## src/rtl/bit_serial_adder_if.sv

```systemverilog
// Valid/ready bus for bit_serial_adder.
//
// Groups the operand handshake (in_valid/in_ready, a, b, cin), the result
// handshake (out_valid/out_ready, sum, cout) and the busy status flag.
//   master : producer/consumer side; drives operands and out_ready.
//   slave  : adder side; drives in_ready, busy, out_valid, sum, cout.
interface bit_serial_adder_if #(
  parameter int unsigned WIDTH = 8
) ();

  logic             in_valid;
  logic             in_ready;
  logic [WIDTH-1:0] a;
  logic [WIDTH-1:0] b;
  logic             cin;
  logic             busy;
  logic             out_valid;
  logic             out_ready;
  logic [WIDTH-1:0] sum;
  logic             cout;

  modport master (
    output in_valid,
    output a,
    output b,
    output cin,
    output out_ready,
    input  in_ready,
    input  busy,
    input  out_valid,
    input  sum,
    input  cout
  );

  modport slave (
    input  in_valid,
    input  a,
    input  b,
    input  cin,
    input  out_ready,
    output in_ready,
    output busy,
    output out_valid,
    output sum,
    output cout
  );

endinterface

```

## src/rtl/bit_serial_adder.sv

```systemverilog
// Bit-serial WIDTH-bit adder.
//
// A single one-bit full-adder cell is stepped over the operands LSB first,
// one bit per clock, with the carry held in a register between bits. Operands
// and carry-in are captured when accepted; the result {cout, sum} is
// registered and held until the consumer takes it.
//
// Ports:
//   clk    : rising-edge clock
//   rst_n  : asynchronous active-low reset
//   bus    : slave side of bit_serial_adder_if
//            in_valid/in_ready/a/b/cin  operand handshake (accepted in IDLE)
//            busy                       high while bits are being added
//            out_valid/out_ready        result handshake (offered in DONE)
//            sum/cout                   registered result a + b + cin
//
// Throughput: one result every WIDTH+2 cycles at best (accept, WIDTH RUN
// edges, one DONE edge). WIDTH must be at least 2.
module bit_serial_adder #(
  parameter int unsigned WIDTH = 8
) (
  input logic                 clk,
  input logic                 rst_n,
  bit_serial_adder_if.slave   bus
);

  localparam int unsigned CntW = $clog2(WIDTH);
  // Only the upper WIDTH-1 partial-sum bits are ever read back: the bit that
  // would sit at position 0 is shifted out on the final edge unused.
  localparam int unsigned PartW = WIDTH - 1;

  typedef enum logic [1:0] {
    StIdle,
    StRun,
    StDone
  } state_e;

  state_e            state_q, state_d;
  logic [WIDTH-1:0]  a_sr_q, a_sr_d;
  logic [WIDTH-1:0]  b_sr_q, b_sr_d;
  logic [PartW-1:0]  s_sr_q, s_sr_d;
  logic              carry_q, carry_d;
  logic [CntW-1:0]   cnt_q, cnt_d;
  logic [WIDTH-1:0]  sum_q, sum_d;
  logic              cout_q, cout_d;

  // The one full-adder cell.
  logic fa_s;
  logic fa_c;

  always_comb begin
    fa_s = a_sr_q[0] ^ b_sr_q[0] ^ carry_q;
    fa_c = (a_sr_q[0] & b_sr_q[0]) | (a_sr_q[0] & carry_q) | (b_sr_q[0] & carry_q);
  end

  // Next-state logic.
  always_comb begin
    state_d = state_q;
    a_sr_d  = a_sr_q;
    b_sr_d  = b_sr_q;
    s_sr_d  = s_sr_q;
    carry_d = carry_q;
    cnt_d   = cnt_q;
    sum_d   = sum_q;
    cout_d  = cout_q;

    unique case (state_q)
      StIdle: begin
        if (bus.in_valid) begin
          a_sr_d  = bus.a;
          b_sr_d  = bus.b;
          carry_d = bus.cin;
          cnt_d   = '0;
          state_d = StRun;
        end
      end

      StRun: begin
        a_sr_d  = {1'b0, a_sr_q[WIDTH-1:1]};
        b_sr_d  = {1'b0, b_sr_q[WIDTH-1:1]};
        // New bit enters at the top; the oldest partial bit drops off.
        s_sr_d  = PartW'({fa_s, s_sr_q} >> 1);
        carry_d = fa_c;
        cnt_d   = cnt_q + CntW'(1);
        if (cnt_q == CntW'(WIDTH - 1)) begin
          sum_d   = {fa_s, s_sr_q};
          cout_d  = fa_c;
          state_d = StDone;
        end
      end

      StDone: begin
        if (bus.out_ready) begin
          state_d = StIdle;
        end
      end

      default: begin
        // Unused encoding: fall back to a safe idle state.
        state_d = StIdle;
      end
    endcase
  end

  always_ff @(posedge clk or negedge rst_n) begin
    if (!rst_n) begin
      state_q <= StIdle;
      a_sr_q  <= '0;
      b_sr_q  <= '0;
      s_sr_q  <= '0;
      carry_q <= 1'b0;
      cnt_q   <= '0;
      sum_q   <= '0;
      cout_q  <= 1'b0;
    end else begin
      state_q <= state_d;
      a_sr_q  <= a_sr_d;
      b_sr_q  <= b_sr_d;
      s_sr_q  <= s_sr_d;
      carry_q <= carry_d;
      cnt_q   <= cnt_d;
      sum_q   <= sum_d;
      cout_q  <= cout_d;
    end
  end

  // Status decoded straight from the state register: no input-to-output path.
  assign bus.in_ready  = (state_q == StIdle);
  assign bus.busy      = (state_q == StRun);
  assign bus.out_valid = (state_q == StDone);
  assign bus.sum       = sum_q;
  assign bus.cout      = cout_q;

endmodule

```

## src/flat_wrapper.sv

```systemverilog
// flat-port wrapper written by rule: the top's interface ports become plain ports
module bit_serial_adder_flat 
#(
  parameter int unsigned WIDTH = 8
)
  (clk, rst_n, bus_in_valid, bus_a, bus_b, bus_cin, bus_out_ready, bus_in_ready, bus_busy, bus_out_valid, bus_sum, bus_cout);
  bit_serial_adder_if #(.WIDTH(WIDTH)) bus_i ();
  input logic clk;
  input logic rst_n;
  input wire logic [$bits(bus_i.in_valid)-1:0] bus_in_valid;
  input wire logic [$bits(bus_i.a)-1:0] bus_a;
  input wire logic [$bits(bus_i.b)-1:0] bus_b;
  input wire logic [$bits(bus_i.cin)-1:0] bus_cin;
  input wire logic [$bits(bus_i.out_ready)-1:0] bus_out_ready;
  output wire logic [$bits(bus_i.in_ready)-1:0] bus_in_ready;
  output wire logic [$bits(bus_i.busy)-1:0] bus_busy;
  output wire logic [$bits(bus_i.out_valid)-1:0] bus_out_valid;
  output wire logic [$bits(bus_i.sum)-1:0] bus_sum;
  output wire logic [$bits(bus_i.cout)-1:0] bus_cout;
  assign bus_i.in_valid = bus_in_valid;
  assign bus_i.a = bus_a;
  assign bus_i.b = bus_b;
  assign bus_i.cin = bus_cin;
  assign bus_i.out_ready = bus_out_ready;
  assign bus_in_ready = bus_i.in_ready;
  assign bus_busy = bus_i.busy;
  assign bus_out_valid = bus_i.out_valid;
  assign bus_sum = bus_i.sum;
  assign bus_cout = bus_i.cout;
  bit_serial_adder #(.WIDTH(WIDTH)) u_core (.clk(clk), .rst_n(rst_n), .bus(bus_i));
endmodule
```

## config.mk

```make
export PLATFORM = asap7
export DESIGN_NAME = bit_serial_adder_flat
export DESIGN_NICKNAME = d
export VERILOG_FILES = /design/src/rtl/bit_serial_adder_if.sv /design/src/rtl/bit_serial_adder.sv /design/src/flat_wrapper.sv
export SDC_FILE = /design/constraint.sdc
export NUM_CORES = 1
export LEC_CHECK = 0
export BUFFER_PORTS_ARGS = -buffer_cell BUFx2_ASAP7_75t_R
export CAP_MARGIN = 10
export CORE_ASPECT_RATIO = 1.1
export CORE_MARGIN = 1
export CORE_UTILIZATION = 25
export CORNER = WC
export DETAILED_ROUTE_END_ITERATION = 10
export PLACE_DENSITY = 0.4
export SLEW_MARGIN = 20
export SYNTH_ARGS = -nofsm -noshare
export SYNTH_HDL_FRONTEND = slang
export SYNTH_SLANG_ARGS = --single-unit
```

## constraint.sdc

```tcl
# times in ps, capacitances in fF
create_clock -name clk -period 440 [get_ports clk]
set_input_delay 22 -clock clk [delete_from_list [all_inputs] [get_ports clk]]
set_output_delay 22 -clock clk [all_outputs]
set_load 5 [all_outputs]
```

# ---- Word level (Yosys, flattened, before mapping)
# Index checks and enable logic that the tools add are counted.
dict set report totals {
  reg_bits 38
  latchBits 0
  ramBits 0
  mem_bits_ro 0
  inputBits 21
  out_inout_bits 12
  memories 0
}
dict set report op_classes {
  addsub 1
  mul 0
  n_div 0
  order_cmp 0
  eq_ne 6
  shift 0
  mux 12
  bitwise 7
  reduce_logical 5
}
# cell count
set op_table {}
lappend op_table {{$pmux W8 S2} 2}
lappend op_table {{$mux W8} 2}
lappend op_table {{$mux W2} 3}
lappend op_table {{$pmux W2 S3} 1}
lappend op_table {{$pmux W3 S2} 1}
lappend op_table {{$ne A2 B2 Y1 const B} 2}
lappend op_table {{$reduce_and A2 Y1} 2}
lappend op_table {{$add A3 B1 Y3 const B} 1}
lappend op_table {{$and A1 B1 Y1} 3}
lappend op_table {{$eq A3 B3 Y1 const B} 1}
lappend op_table {{$mux W3} 1}
lappend op_table {{$reduce_and A3 Y1} 1}
lappend op_table {{$eq A2 B1 Y1 const B} 1}
lappend op_table {{$eq A2 B2 Y1 const B} 1}
lappend op_table {{$logic_not A2 Y1} 1}
lappend op_table {{$ne A2 B1 Y1 const B} 1}
lappend op_table {{$or A1 B1 Y1} 2}
lappend op_table {{$pmux W1 S2} 1}
lappend op_table {{$reduce_bool A2 Y1} 1}
lappend op_table {{$xor A1 B1 Y1} 2}
lappend op_table {{$mux W1} 1}

# ---- Logic depth before layout (Yosys ltp)
dict set report logic_depth {
  depth_word 4
  mapped_depth 6
  mapped_depth_nobuf 5
}

# ---- Worst setup path before layout
# OpenSTA, ideal clock, no wires.
dict set report synth_timing {
  path_type {flip-flop to flip-flop}
  from {register u_core.state_q[0]}
  to {register u_core.a_sr_q[6]}
  setup_ps 37.9
  t_arrival_ps 324.7
  t_required_ps 402.1
  path_slack_ps 77.5
  path_stages_with_launch 7
  n_path_buf 1
  cell_sequence {DFFASRHQNx1 -> INVx4 -> NAND2x2 -> INVx4 -> BUFx12f -> OA211x2 -> AOI21x1}
}
dict set report synth_via {
  elab_chain_len 3
}
# element line_no
set synth_lines {}
lappend synth_lines {{start, declared} bit_serial_adder.sv:38} ;# state_e state_q, state_d;
lappend synth_lines {{start signal, assigned} bit_serial_adder.sv:107} ;# state_q <= StIdle;
lappend synth_lines {{start signal, assigned} bit_serial_adder.sv:116} ;# state_q <= state_d;
lappend synth_lines {{$eq A2 B1 Y1 (*)} -}
lappend synth_lines {{via bus_busy} flat_wrapper.sv:16} ;# output wire logic [$bits(bus_i.busy)-1:0] bus_busy;
lappend synth_lines {{$reduce_bool A2 Y1 (no line)} -}
lappend synth_lines {{$reduce_and A2 Y1 (no line)} -}
lappend synth_lines {{end signal, assigned} bit_serial_adder.sv:117} ;# a_sr_q <= a_sr_d;
lappend synth_lines {{end, declared} bit_serial_adder.sv:39} ;# logic [WIDTH-1:0] a_sr_q, a_sr_d;
# Mark *: on every way through the listed nets, which the timed path passes. The rest lies on a longest branch.
# A chain may end at the register's enable or synchronous reset.

# ---- Worst setup path in the final report
dict set report layout_timing {
  from {register u_core.state_q[0]}
  to {output bus_busy}
}
dict set report layout_via {
  elab_chain_len 1
}
# element line_no
set layout_lines {}
lappend layout_lines {{$eq A2 B1 Y1} bit_serial_adder.sv:129} ;# assign bus.busy = (state_q == StRun);
lappend layout_lines {{end, declared} flat_wrapper.sv:16}
# Every way passes these cells.

==> run_results.csv <==
group,metric,value,unit
place,dp_slack,58.6,ps
global_routing,grt_pass1_wl,882,um
clocking,path_clk_slew,35,ps
setup_path,critPathArrivalTime,382,ps
pwr,clkPwrFrac,0.125,
die,initial_core_util,0.258,
route,drt_wl_total,543,um
logic_synthesis,synthCells,187,
clocking,root_buffer,"BUFx4",
cells_and_area,num_antenna_cells,0,
logic_synthesis,synth_area_leaders,"DFFASRHQNx1 (52%), AOI21x1 (9.2%), OA211x2 (6.3%), OA21x2 (5.1%), INVx1 (5.0%)",
clocking,post_cts_resized,0,
global_routing,overflow,0,
route,drt_first_pass_iters,2,
setup_path,required,418,ps
route,vias_per_cell,5.29,
cells_and_area,fillCellCount,541,
clocking,cts_buffer_depth,2,
sta,max_freq,2470,MHz
route,drt-initial-drc-count,51,
setup_path,r2r_cells,3,
clocking,cts_setup_buffers,0,
cells_and_area,final_cell_area,36.1,um^2
clocking,cts_tree,"done",
logic_synthesis,synth_cell_types,22,
pwr,power.density,12700,nW/um^2
pwr,power.switching,176,uW
logic_synthesis,avgSynthCellArea,0.149,um^2
cells_and_area,register_area,14.4,um^2
setup_path,worstSetupEndpointType,"output port",
logic_synthesis,yosys_register_bits,38,
cells_and_area,areaGrowthSynthToFinish,29.5,%
logic_synthesis,syn_area,27.9,um^2
clocking,h-tree-depth,2,
global_routing,grt_max_degree,21,
setup_path,crit_path_start_kind,"flip-flop",
sta,slew_headroom,0.596,
cells_and_area,fin_nets,301,
die,fp.dieW,12.1,um
sta,finalSetupViolations,0,
sta,rsz0062_at_grt,"no",
sta,final.min_clock_period,404,ps
die,ios,33,
setup_path,r2r_end,"u_core.bus.cout$_DFFE_PN0P_",
place,place_area,33.7,um^2
place,hpwl,381,um
pwr,p_int,283,uW
sta,fin_skew,5.07,ps
logic_synthesis,synth_top_area_cell,"DFFASRHQNx1",
setup_path,crit_type,"reg2out",
route,dr_wl_m4,35,um
pwr,power_frac_comb,0.510,
sta,tightest_slew,129,ps
route,wl_m2,232,um
place,gp_congestion,0.512,
die,die-area,158,um^2
worst_hold_path,hp-class,"in2reg",
die,coreArea,108,um^2
route,vias,1905,
clocking,cts_sinks,38,
clocking,cts_buffers,5,
route,drc,0,
setup_path,cp-startpoint,"u_core.state_q[0]$_DFFE_PN0P_",
sta,report.final.slew_viol_count,0,
global_routing,grt_pass1_vias,1842,
setup_path,rr_startpoint,"u_core.state_q[0]$_DFFE_PN0P_",
sta,hold_viol_final,0,
outcome,outcome,"finished clean",
cells_and_area,multiInputGateArea,10.8,um^2
die,num_rows,40,
setup_path,worstPathMaxFanout,17,
cells_and_area,final_cells,360,
logic_synthesis,yosysWarnings,1,
sta,finalCritPeriodShare,0.919,
pwr,seqPwrFrac,0.366,
place,io_buffers,32,
worst_hold_path,holdPathEnd,"u_core.state_q[1]$_DFFE_PN0P_",
logic_synthesis,synth.top_cell.area_share,0.517,
die,die_h,13.1,um
route,dr_wl_m3,259,um
pwr,swShare,0.384,
place,place_inst,333,
logic_synthesis,ys_seq_area_frac,0.517,
pwr,irDropWorstVdd,3.41,mV
sta,tns,0,ps
route,wl_per_cell,1.51,um
pwr,p_leak,0.307,uW
global_routing,grt_use_total,0.0447,
sta,setup_ws,35.6,ps
cells_and_area,layout-drive-gt1-share,0.368,
run,maxCapViolCount,0,
clocking,insertion_delay,80,ps
worst_hold_path,whs_path_depth,4,
worst_hold_path,min-delay-start,"bus_out_ready",
clocking,holdBufCountCts,19,
setup_path,r2r_setup_slack,58,ps
route,ant_nets,0,
-- final cells by class --
class                   count  share of cell area
well taps                  80              0.0646
clock buffers               8              0.0267
flip-flops and latches     38               0.399
inverters                  34              0.0436
tie cells                  38              0.0461
repair buffers             58               0.121
multi-input cells         104               0.299
-- worst max path at each step --
stage	endpoint	slack, ps	depth (start not counted)
after floorplan	u_core.a_sr_q[6]$_DFFE_PN0P_	77	6
after global placement	u_core.bus.sum[1]$_DFFE_PN0P_	65	3
after detailed placement	u_core.b_sr_q[5]$_DFFE_PN0P_	59	4
after CTS	bus_busy	31	4
after global routing	bus_busy	19	4
final	bus_busy	36	4
-- Yosys cell counts --
| cell | number |
|---|---|
| NAND2x2 | 1 |
| OA211x2 | 15 |
| AOI21x1 | 22 |
| DFFASRHQNx1 | 38 |
| OR3x1 | 15 |
| NOR2x2 | 1 |
| AO21x1 | 4 |
| NAND2x1 | 10 |
| AND2x2 | 3 |
| INVx1 | 32 |
| BUFx6f | 2 |
| FAx1 | 1 |
| NOR2x1 | 2 |
| INVx4 | 2 |
| AO21x2 | 1 |
| OAI21x1 | 4 |
| BUFx12f | 1 |
| BUFx2 | 7 |
| OR4x1 | 2 |
| OA21x2 | 14 |
| AND3x1 | 9 |
| TIEHIx1 | 1 |
-- cells by family after synthesis --
kind of cell / synth area share
DFF: 0.517
other: 0.00157
and+or+nand+nor: 0.140
buffers and inverters: 0.0947
AOI/OAI and AO/OA: 0.239
adders and majority gates: 0.00733
-- per-layer routing --
layer / track usage / part of all wire
M2: 0.0940 / 0.43
M3: 0.0908 / 0.48
M4: 0.0193 / 0.064
M5: 0.0147 / 0.028
M6: 0 / 0
M7: 0 / 0
-- state kept, by name, summed over array words and instances (netlist names) --
name	count
u_core.a_sr_q	8
u_core.b_sr_q	8
u_core.bus.cout	1
u_core.bus.sum	8
u_core.carry_q	1
u_core.cnt_q	3
u_core.s_sr_q	7
u_core.state_q	2
-- worst max-delay path, stage by stage, from the launching register on --
cell	delay (ps)
DFFASRHQNx1	138
INVx4	44
NAND2x2	36
INVx4	31
BUFx2	50
-- power by group through the flow --
stage / sequential, uW / clock [uW] / combinational (uW)
after global routing: 171 / 61.6 / 249
after global placement: 171 / 0 / 235
after detailed placement: 171 / 0 / 236
final: 168 / 57.2 / 234
after floorplan: 167 / 0 / 208
after CTS: 169 / 58.8 / 238
-- per-stage QoR --
step	hold WS, ps	util	power [uW]
2_1_floorplan	-6.25	-	375
3_3_place_gp	51.9	0.313	406
3_5_place_dp	50.9	0.313	407
4_1_cts	4.01	0.334	466
5_1_grt	2.47	0.334	482
6_report	5.68	0.334	459
-- layout by cell type (no fill, tap or decap), types with 2 or more instances in the layout --
| cell | instances |
|---|---|
| AND2x2 | 3 |
| AND3x1 | 9 |
| AO21x1 | 4 |
| AOI21x1 | 22 |
| BUFx2 | 55 |
| BUFx3 | 2 |
| BUFx4 | 5 |
| DFFASRHQNx1 | 38 |
| INVx1 | 32 |
| INVx4 | 2 |
| NAND2x1 | 10 |
| NOR2x1 | 2 |
| OA211x2 | 15 |
| OA21x2 | 14 |
| OAI21x1 | 4 |
| OR3x1 | 15 |
| OR4x1 | 2 |
| TIEHIx1 | 38 |
(Power assumes the default switching activity.)
